File: config.mk
export PLATFORM = asap7
export DESIGN_NAME = keypad_scan_decoder
export DESIGN_NICKNAME = d
export VERILOG_FILES = /design/src/rtl/keypad_pkg.sv /design/src/rtl/keypad_row_sync.sv /design/src/rtl/keypad_scan_decoder.sv
export SDC_FILE = /design/constraint.sdc
export NUM_CORES = 1
export LEC_CHECK = 0
export ABC_AREA = 1
export BUFFER_PORTS_ARGS = -buffer_cell BUFx2_ASAP7_75t_R
export CAP_MARGIN = 5
export CORE_MARGIN = 1
export CORE_UTILIZATION = 55
export CORNER = BC
export CTS_BUF_LIST = BUFx4_ASAP7_75t_R
export CTS_CLUSTER_DIAMETER = 25
export CTS_CLUSTER_SIZE = 40
export DETAILED_ROUTE_END_ITERATION = 10
export PLACE_DENSITY = 0.72
export SLEW_MARGIN = 15
export SYNTH_ARGS = -nofsm -noshare
export SYNTH_HDL_FRONTEND = slang
export SYNTH_SLANG_ARGS = --single-unit
export TNS_END_PERCENT = 1
File: constraint.sdc
# times in ps, capacitances in fF
create_clock -name clk -period 285 [get_ports clk]
set_input_delay 71.25 -clock clk [delete_from_list [all_inputs] [get_ports clk]]
set_output_delay 71.25 -clock clk [all_outputs]
set_load 2 [all_outputs]
File: src/rtl/keypad_pkg.sv
// Shared types, constants and decode helpers for the 4x4 keypad scanner.
// Row r / column c index the matrix; both pins are active-low.
package keypad_pkg;

  typedef enum logic [1:0] {
    SCAN    = 2'd0,
    CONFIRM = 2'd1,
    HELD    = 2'd2
  } state_t;

  localparam logic [3:0] COL_RESET = 4'b1110;

  localparam logic [3:0] KEY_MAP [4][4] = '{
    '{4'h1, 4'h2, 4'h3, 4'hA},
    '{4'h4, 4'h5, 4'h6, 4'hB},
    '{4'h7, 4'h8, 4'h9, 4'hC},
    '{4'h0, 4'hF, 4'hE, 4'hD}
  };

  // Index of the single low bit in a one-cold column vector.
  function automatic logic [1:0] col_index(input logic [3:0] col);
    logic [1:0] idx;
    idx = 2'd0;
    for (int i = 0; i < 4; i++) begin
      if (!col[i]) idx = 2'(i);
    end
    return idx;
  endfunction

  // Returns {hit, key}. Only a single low row is a valid press; none or
  // several low rows (ghosting) decode as no key.
  function automatic logic [4:0] decode_row(input logic [3:0] row,
                                            input logic [1:0] col);
    logic [4:0] res;
    int         lows;
    res  = 5'd0;
    lows = 0;
    for (int r = 0; r < 4; r++) begin
      if (!row[r]) begin
        lows = lows + 1;
        res  = {1'b1, KEY_MAP[2'(r)][col]};
      end
    end
    if (lows != 1) res = 5'd0;
    return res;
  endfunction

endpackage

File: src/rtl/keypad_row_sync.sv
// Two-flop synchroniser for the asynchronous keypad row inputs.
// Resets to all ones so an idle matrix reads as "no row pressed".
module keypad_row_sync #(
  parameter int WIDTH = 4
) (
  input  logic             clk,
  input  logic             reset,
  input  logic [WIDTH-1:0] din,
  output logic [WIDTH-1:0] dout
);

  logic [WIDTH-1:0] meta_q, meta_d;
  logic [WIDTH-1:0] sync_q, sync_d;

  always_comb begin
    meta_d = din;
    sync_d = meta_q;
  end

  always_ff @(posedge clk or posedge reset) begin
    if (reset) begin
      meta_q <= '1;
      sync_q <= '1;
    end else begin
      meta_q <= meta_d;
      sync_q <= sync_d;
    end
  end

  assign dout = sync_q;

endmodule

File: src/rtl/keypad_scan_decoder.sv
// Column-scanning 4x4 keypad decoder with press/release debouncing.
// Drives one-cold columns, parks on a detected key and reports a level-valid hex code.
module keypad_scan_decoder
  import keypad_pkg::*;
#(
  parameter int SCAN_DIV       = 100000,
  parameter int DEBOUNCE_SCANS = 4
) (
  input  logic       clk,
  input  logic       reset,
  input  logic [3:0] row,
  output logic [3:0] column,
  output logic [3:0] digit,
  output logic       valid
);

  localparam int DWELL_W = (SCAN_DIV > 1) ? $clog2(SCAN_DIV) : 1;
  localparam int MATCH_W = $clog2(DEBOUNCE_SCANS + 1);
  localparam logic [DWELL_W-1:0] DWELL_LAST   = DWELL_W'(SCAN_DIV - 1);
  localparam logic [MATCH_W-1:0] MATCH_TARGET = MATCH_W'(DEBOUNCE_SCANS);

  state_t               state_q, state_d;
  logic [3:0]           col_q, col_d;
  logic [DWELL_W-1:0]   dwell_q, dwell_d;
  logic [MATCH_W-1:0]   match_q, match_d;
  logic [3:0]           cand_q, cand_d;
  logic [3:0]           digit_q, digit_d;
  logic                 valid_q, valid_d;

  logic [3:0]           row_s;
  logic [4:0]           decoded;
  logic                 sample_en;
  logic                 hit;
  logic [3:0]           key;
  logic                 same_key;
  logic [MATCH_W-1:0]   match_inc;

  keypad_row_sync #(
    .WIDTH (4)
  ) u_row_sync (
    .clk   (clk),
    .reset (reset),
    .din   (row),
    .dout  (row_s)
  );

  assign sample_en = (dwell_q == DWELL_LAST);
  assign decoded   = decode_row(row_s, col_index(col_q));
  assign hit       = decoded[4];
  assign key       = decoded[3:0];
  assign same_key  = hit && (key == cand_q);
  assign match_inc = match_q + 1'b1;

  always_comb begin
    state_d = state_q;
    col_d   = col_q;
    match_d = match_q;
    cand_d  = cand_q;
    digit_d = digit_q;
    valid_d = valid_q;
    dwell_d = sample_en ? '0 : dwell_q + 1'b1;

    // Rows only matter on the last dwell cycle of each column; the column
    // rotates solely from SCAN with nothing seen, so any candidate or held
    // key keeps it parked and rotation resumes at the next column after.
    if (sample_en) begin
      unique case (state_q)
        SCAN: begin
          if (hit) begin
            cand_d  = key;
            match_d = MATCH_W'(1);
            if (DEBOUNCE_SCANS == 1) begin
              state_d = HELD;
              valid_d = 1'b1;
              digit_d = key;
              match_d = '0;
            end else begin
              state_d = CONFIRM;
            end
          end else begin
            col_d = {col_q[2:0], col_q[3]};
          end
        end

        CONFIRM: begin
          if (same_key) begin
            if (match_inc == MATCH_TARGET) begin
              state_d = HELD;
              valid_d = 1'b1;
              digit_d = cand_q;
              match_d = '0;
            end else begin
              match_d = match_inc;
            end
          end else begin
            state_d = SCAN;
            match_d = '0;
          end
        end

        HELD: begin
          // A different key is treated as a release, never a direct handover.
          if (same_key) begin
            match_d = '0;
          end else if (match_inc == MATCH_TARGET) begin
            state_d = SCAN;
            valid_d = 1'b0;
            digit_d = 4'h0;
            match_d = '0;
          end else begin
            match_d = match_inc;
          end
        end

        default: begin
          state_d = SCAN;
          match_d = '0;
          valid_d = 1'b0;
          digit_d = 4'h0;
        end
      endcase
    end
  end

  always_ff @(posedge clk or posedge reset) begin
    if (reset) begin
      state_q <= SCAN;
      col_q   <= COL_RESET;
      dwell_q <= '0;
      match_q <= '0;
      cand_q  <= 4'h0;
      digit_q <= 4'h0;
      valid_q <= 1'b0;
    end else begin
      state_q <= state_d;
      col_q   <= col_d;
      dwell_q <= dwell_d;
      match_q <= match_d;
      cand_q  <= cand_d;
      digit_q <= digit_d;
      valid_q <= valid_d;
    end
  end

  assign column = col_q;
  assign digit  = digit_q;
  assign valid  = valid_q;

endmodule

==> results of run 1 <==
==> final cells by class <==
cell class / count / share of cell area
well taps: 60 / 0.0408
inverters: 49 / 0.0537
multi-input cells: 163 / 0.438
clock buffers: 5 / 0.0119
tie cells: 43 / 0.0438
repair buffers: 15 / 0.0258
flip-flops and latches: 43 / 0.380
clock inverters: 3 / 0.00645
==> synthesized netlist by cell type (2+ instances only) <==
library cell,n,share of area
AND2x2,8,0.018
AND3x1,7,0.016
AND4x1,3,0.0081
AND5x1,5,0.015
AO21x1,11,0.025
AOI21x1,11,0.034
BUFx6f,3,0.012
DFFASRHQNx1,43,0.43
INVx1,43,0.050
INVx2,4,0.0062
NAND2x1,18,0.042
NAND2x2,4,0.015
NAND3x1,9,0.038
NAND3x2,2,0.015
NOR2x1,31,0.072
NOR2x2,7,0.027
NOR3x1,5,0.021
OA21x2,2,0.0054
OAI21x1,20,0.062
OR4x1,2,0.0054
XNOR2x1,2,0.0092
XOR2x1,2,0.0092
XOR2x2,9,0.038
==> through the flow <==
stage / worst slack, ps / cell area, um2
after floorplan: 76.8 / 39.7
after global placement: 62.5 / 42.1
after detailed placement: 58.6 / 42.1
after CTS: 55.1 / 42.9
after global routing: 47.7 / 42.9
final: 54.2 / 42.9
==> cells by family (layout without fill, tap and decap cells) <==
family / Yosys count / count (layout) / synth area share
compound gates: 45 / 45 / 0.131
xor+xnor: 14 / 14 / 0.0608
buf+inv: 52 / 72 / 0.0724
flops: 43 / 43 / 0.430
other cells: 1 / 43 / 0.00115
simple gates: 104 / 104 / 0.304
==> layer usage <==
metal | up-vias | track usage
M5 | 0 | 0.0171
M2 | 1261 | 0.152
M4 | 13 | 0.0202
M7 | - | 0
M6 | 0 | 0
M1 | 892 | -
M3 | 105 | 0.137
==> sequential cells by signal (all words and copies together) (netlist names) <==
register / count
dwell_q: 17
cand_q: 4
column: 4
digit: 4
u_row_sync.dout: 4
u_row_sync.meta_q: 4
match_q: 3
state_q: 2
valid: 1
==> worst max path at each step <==
stage | start | endpoint | slack (ps) | cells past startpoint
final | dwell_q[0]$_DFF_PP0_ | dwell_q[15]$_DFF_PP0_ | 54 | 7
after global routing | dwell_q[0]$_DFF_PP0_ | dwell_q[15]$_DFF_PP0_ | 48 | 7
after CTS | dwell_q[0]$_DFF_PP0_ | dwell_q[15]$_DFF_PP0_ | 55 | 7
after detailed placement | dwell_q[0]$_DFF_PP0_ | dwell_q[11]$_DFF_PP0_ | 59 | 6
after global placement | dwell_q[0]$_DFF_PP0_ | dwell_q[11]$_DFF_PP0_ | 62 | 6
after floorplan | column[2]$_DFFE_PP1P_ | match_q[2]$_DFFE_PP0P_ | 77 | 11
==> power by group through the flow <==
stage,Sequential (uW),Clock (uW),Combinational (uW)
finish,142,134,31.3
global route,142,142,33.3
CTS,142,137,31.4
detailed placement,147,0,31.4
global placement,147,0,31.1
floorplan,146,0,28.9
==> worst register-to-register path, stage by stage, from the launching register on <==
cell and delay (ps):
DFFASRHQNx1 55, NOR2x2 14, AND3x1 43, AND3x4 32
AND4x2 35, AND2x2 22, NAND2x1 8, AOI21x1 9
==> reports/qor.txt, run 1 <==
Period minus WS final = 231 ps
Sw Share = 0.358
Clock share of power = 0.436
Largest net degree at the start of global routing = 44
Hold Startpoint = row[0]
First-pass GRT wire length = 942 um
Layout Nets = 326
Global route overflow = 0
Routed wl M4 = 40 um
Highest Signal Layer = M5
Routed via count = 2,271
Placed cell count = 373
Post-detail-place hpwl = 406 um
Gr usage total = 0.0667
Vias in the first global route = 2,172
WL M2 = 197 um
Sequential fraction of the synthesis area = 0.430
Full die area = 106 um2
#FFs+latches synth = 43
Setup slack, reg-to-reg = 54 ps
Max incr delay on CP = 55 ps
Final std cells w/o fill = 381
Post-Syn Area = 37.9 um2
Syn_area_per_cell = 0.146 um2
Fin util = 0.641
CP Cell Sequence = NOR2x2, AND3x1, AND3x4, AND4x2, AND2x2, NAND2x1, AOI21x1
Worst-Skew Late Latency = 44 ps
Power density cells = 7170 nW/um2
Reg2Reg Depth = 7
Multi-input logic area = 18.8 um2
CTS tree = built
Worst-case hold slack = 23.9 ps
Actual slew at the worst max-slew pin = 111 ps
Vias per std cell = 5.96
# DRC = 0
Hold WC Path Type = in2reg
Site row count = 30
Clock root buffer master = BUFx4
Sequential cell area = 16.3 um2
Element type at the critical path end = flop
Bufs on Longest Clock Path = 2
CP delay by family, top = simple AND/OR/NAND/NOR gates
Share of cells above drive strength 1 = 0.202
CP Launch Type = flop
RePlAce Congestion = 0.523
DR iter-0 viols = 54
Max Fanout on Critical Path = 8
Die Y = 10.3 um
P_sw = 110 uW
Core box area = 66.9 um2
Clock Sinks = 43
Die Wd = 10.3 um
Post-CTS setup repair buffer count = 0
Hold EP = u_row_sync.meta_q[0]$_DFF_PP1_
Max VDD drop = 2070 uV
FMAX = 4330 MHz
Total power = 308 uW
Top Ports = 15
Lkg Pwr = 0.0204 uW
Internal power = 197 uW
Setup violations, final = 0
Max_slew headroom = 0.654
Avg WL per Cell = 1.37 um
Final Slew Violations = 0
Hold path cells = 1
H-tree levels = 2
Most frequent cells in the layout = 43 x INVx1, 43 x DFFASRHQNx1, 43 x TIEHIx1, 31 x NOR2x1, 20 x OAI21x1
Ys async rst share = 1.00
Max Cap Violations = 0
Total clock buffers created by CTS = 5
Clk_skew = 2.79 ps
Clock transition at path regs = 21 ps
Reg-to-Reg Start = dwell_q[0]$_DFF_PP0_
Comb pwr share = 0.102
Top_reg_cell synth = DFFASRHQNx1
Reg-to-reg endpoint = dwell_q[15]$_DFF_PP0_
Final setup TNS = 0 ps
Port Buffers = 14
Routed M3 length = 273 um
Bufs and invs on worst path = 0
DRT Pass-1 Iters = 2
Syn. warnings = 1
Synth cell types = 31
Post-DRT Antenna Nets = 0
Post-synthesis cell count = 259
Data required time of the worst path = 315 ps
Fill cells = 364
Antenna diodes = 0
Post-CTS resize count = 0
Hold Buf Count CTS = 0
Worst EP arrival = 261 ps
Seq pwr share = 0.462
CP max stage cell = DFFASRHQNx1
Final hold vios = 0
Status = complete, no violations
Wire length after detailed routing = 521 um
Starting density of the core = 0.566
Critical path type = reg2reg
Setup repair after global routing missed its margin = no
Area delta synth->final = 13.3%
Final Cycle Share = 0.810
Note: power is estimated with default switching activity, not from simulation.
==> run 2, diff against run 1 <==
Clock period 285 ps to 220 ps, I/O delays scaled along.
==> run 2 against run 1 <==
  * Hold slack worse by 17 ps
  * Core utilization is 2.2 points higher
  * Clock power is 34% higher
  * Wire length is 5.8% higher
  * Die area stayed put
  * Maximum frequency is 7.1% higher
  * Setup slack worse by 50 ps
  * Register-to-register slack worse by 50 ps
  * Sequential share of layout area is 1.2 points lower
  * Total power is 33% higher
  * Count of clock-buffer cells in the layout stayed put
  * Critical path depth is 2 higher
  * Critical path type unchanged
==> reports/qor.txt, run 2 (synthesis results as in run 1) <==
Port Buffers = 14 (unchanged)
# DRC = 0 (unchanged)
Site row count = 30 (unchanged)
FMAX = 4640 MHz (+7.1%)
Clk_skew = 3.65 ps (+0.859 ps)
Core box area = 66.9 um2 (unchanged)
Top Ports = 15 (unchanged)
Hold WC Path Type = in2reg
Max VDD drop = 2980 uV (+44%)
Fill cells = 378 (+3.8%)
Vias in the first global route = 2,202 (+1.4%)
Hold EP = u_row_sync.meta_q[1]$_DFF_PP1_
Critical path type = reg2reg
Die Wd = 10.3 um (unchanged)
Routed via count = 2,262 (-0.40%)
Hold path cells = 1 (unchanged)
Bufs on Longest Clock Path = 2 (unchanged)
RePlAce Congestion = 0.519 (-0.77%)
Worst EP arrival = 245 ps (-16 ps)
Area delta synth->final = 17.1%
Hold Startpoint = row[1]
CP Launch Type = flop
Reg-to-reg endpoint = digit[0]$_DFFE_PP0P_
DR iter-0 viols = 58 (+7.4%)
Power density cells = 9200 nW/um2 (+28%)
Max incr delay on CP = 60 ps (+5 ps)
Starting density of the core = 0.566 (unchanged)
Vias per std cell = 5.74 (-3.7%)
Most flops, register = dwell_q
Die Y = 10.3 um (unchanged)
Share of cells above drive strength 1 = 0.234 (+0.0310)
Setup slack, reg-to-reg = 5 ps (-50 ps)
Max Cap Violations = 0 (unchanged)
Clock Sinks = 43 (unchanged)
DRT Pass-1 Iters = 3 (+1)
Fin util = 0.663 (+0.0216)
Final Cycle Share = 0.979 (+0.169)
Worst-case hold slack = 6.56 ps (-17.3 ps)
Post-detail-place hpwl = 451 um (+11%)
First-pass GRT wire length = 963 um (+2.2%)
Most frequent cells in the layout = 43 x INVx1, 43 x DFFASRHQNx1, 43 x TIEHIx1, 31 x NOR2x1, 20 x OAI21x1
Total power = 408 uW (+33%)
H-tree levels = 2 (unchanged)
Data required time of the worst path = 250 ps (-65 ps)
Lkg Pwr = 0.0219 uW (+7.4%)
Full die area = 106 um2 (unchanged)
Period minus WS final = 215 ps (-15.3 ps)
Actual slew at the worst max-slew pin = 109 ps (-1.94 ps)
Max Fanout on Critical Path = 5 (-3)
Gr usage total = 0.0683 (+0.00156)
Clock transition at path regs = 23 ps (+2 ps)
Worst-Skew Late Latency = 44 ps (about the same)
Avg WL per Cell = 1.40 um (+2.3%)
Largest net degree at the start of global routing = 17 (-61%)
Clock root buffer master = BUFx4
Post-CTS resize count = 0 (unchanged)
Status = complete, no violations
Total clock buffers created by CTS = 5 (unchanged)
Max_slew headroom = 0.660 (+0.00607)
Wire length after detailed routing = 551 um (+5.8%)
CP dominant cell by count = OAI21x1
CP Cell Sequence = AOI21x1, NAND2x2, INVx2, OAI21x1, NAND2x2, NAND3x2, OAI21x1, OAI21x1, OAI21x1
Final Slew Violations = 0 (unchanged)
Final hold vios = 0 (unchanged)
Setup repair after global routing missed its margin = yes
Setup violations, final = 0 (unchanged)
Layout Nets = 339 (+4.0%)
Largest register FFs = 17 (unchanged)
CP max stage cell = DFFASRHQNx1
Antenna diodes = 0 (unchanged)
Reg-to-Reg Start = column[3]$_DFFE_PP1P_
Post-DRT Antenna Nets = 0 (unchanged)
Reg2Reg Depth = 9 (+2)
Global route overflow = 0 (unchanged)
CTS tree = built
Element type at the critical path end = flop
==> run 2: where the power goes <==
group | switching [uW] | total [uW] | internal (uW)
Sequential | 1.59 | 182 | 181
Combinational | 32.3 | 46.2 | 13.9
Clock | 113 | 180 | 66.9
Total | 147 | 408 | 261
==> run 2: how the worst max path moves through the flow <==
stage,startpoint,to,slack (ps),depth (start not counted)
after floorplan,column[2]$_DFFE_PP1P_,match_q[2]$_DFFE_PP0P_,12,11
after global placement,column[3]$_DFFE_PP1P_,digit[3]$_DFFE_PP0P_,10,9
after detailed placement,u_row_sync.dout[0]$_DFF_PP1_,digit[2]$_DFFE_PP0P_,8,10
after CTS,column[3]$_DFFE_PP1P_,match_q[2]$_DFFE_PP0P_,4,10
after global routing,column[3]$_DFFE_PP1P_,digit[1]$_DFFE_PP0P_,-2,9
final,column[3]$_DFFE_PP1P_,digit[0]$_DFFE_PP0P_,5,9
==> run 2: worst max-delay path, delay by kind of cell (launching register included) <==
family | cells | cell delay [ps]
flip-flops | 1 | 60
AND/OR/NAND/NOR | 3 | 45
buffers and inverters | 1 | 9
AO/OA/AOI/OAI | 5 | 83
==> run 2: metal layers <==
metal	track usage	vias to the layer above	routed length, um
M1	-	916	-
M7	0	-	0
M3	0.143	74	295
M2	0.154	1258	210
M4	0.0165	14	35
M6	0	0	0
M5	0.0187	0	9
==> run 2: cell type report <==
class | instances | area, um2 | share of cell area
multi-input cells | 163 | 18.8 | 0.424
clock inverters | 3 | 0.525 | 0.0118
tie cells | 43 | 1.88 | 0.0424
flip-flops and latches | 43 | 16.3 | 0.367
inverters | 49 | 2.30 | 0.0519
well taps | 60 | 1.75 | 0.0394
repair buffers | 28 | 2.30 | 0.0519
clock buffers | 5 | 0.510 | 0.0115
==> run 2: repair_timing <==
item / CTS / global route
setup endpoints to repair: 0 / 10
hold buffers: 0 / 0
setup buffers: 0 / 4
==> run 2: metrics by stage <==
stage	std cells	TNS, ps	cell area (um2)	setup slack, ps
2_1_floorplan	301	0	39.7	11.8
3_3_place_gp	382	0	42.9	9.79
3_5_place_dp	382	0	42.9	8.46
4_1_cts	390	0	44.0	3.68
5_1_grt	394	-7.36	44.4	-1.77
6_report	394	0	44.4	4.57
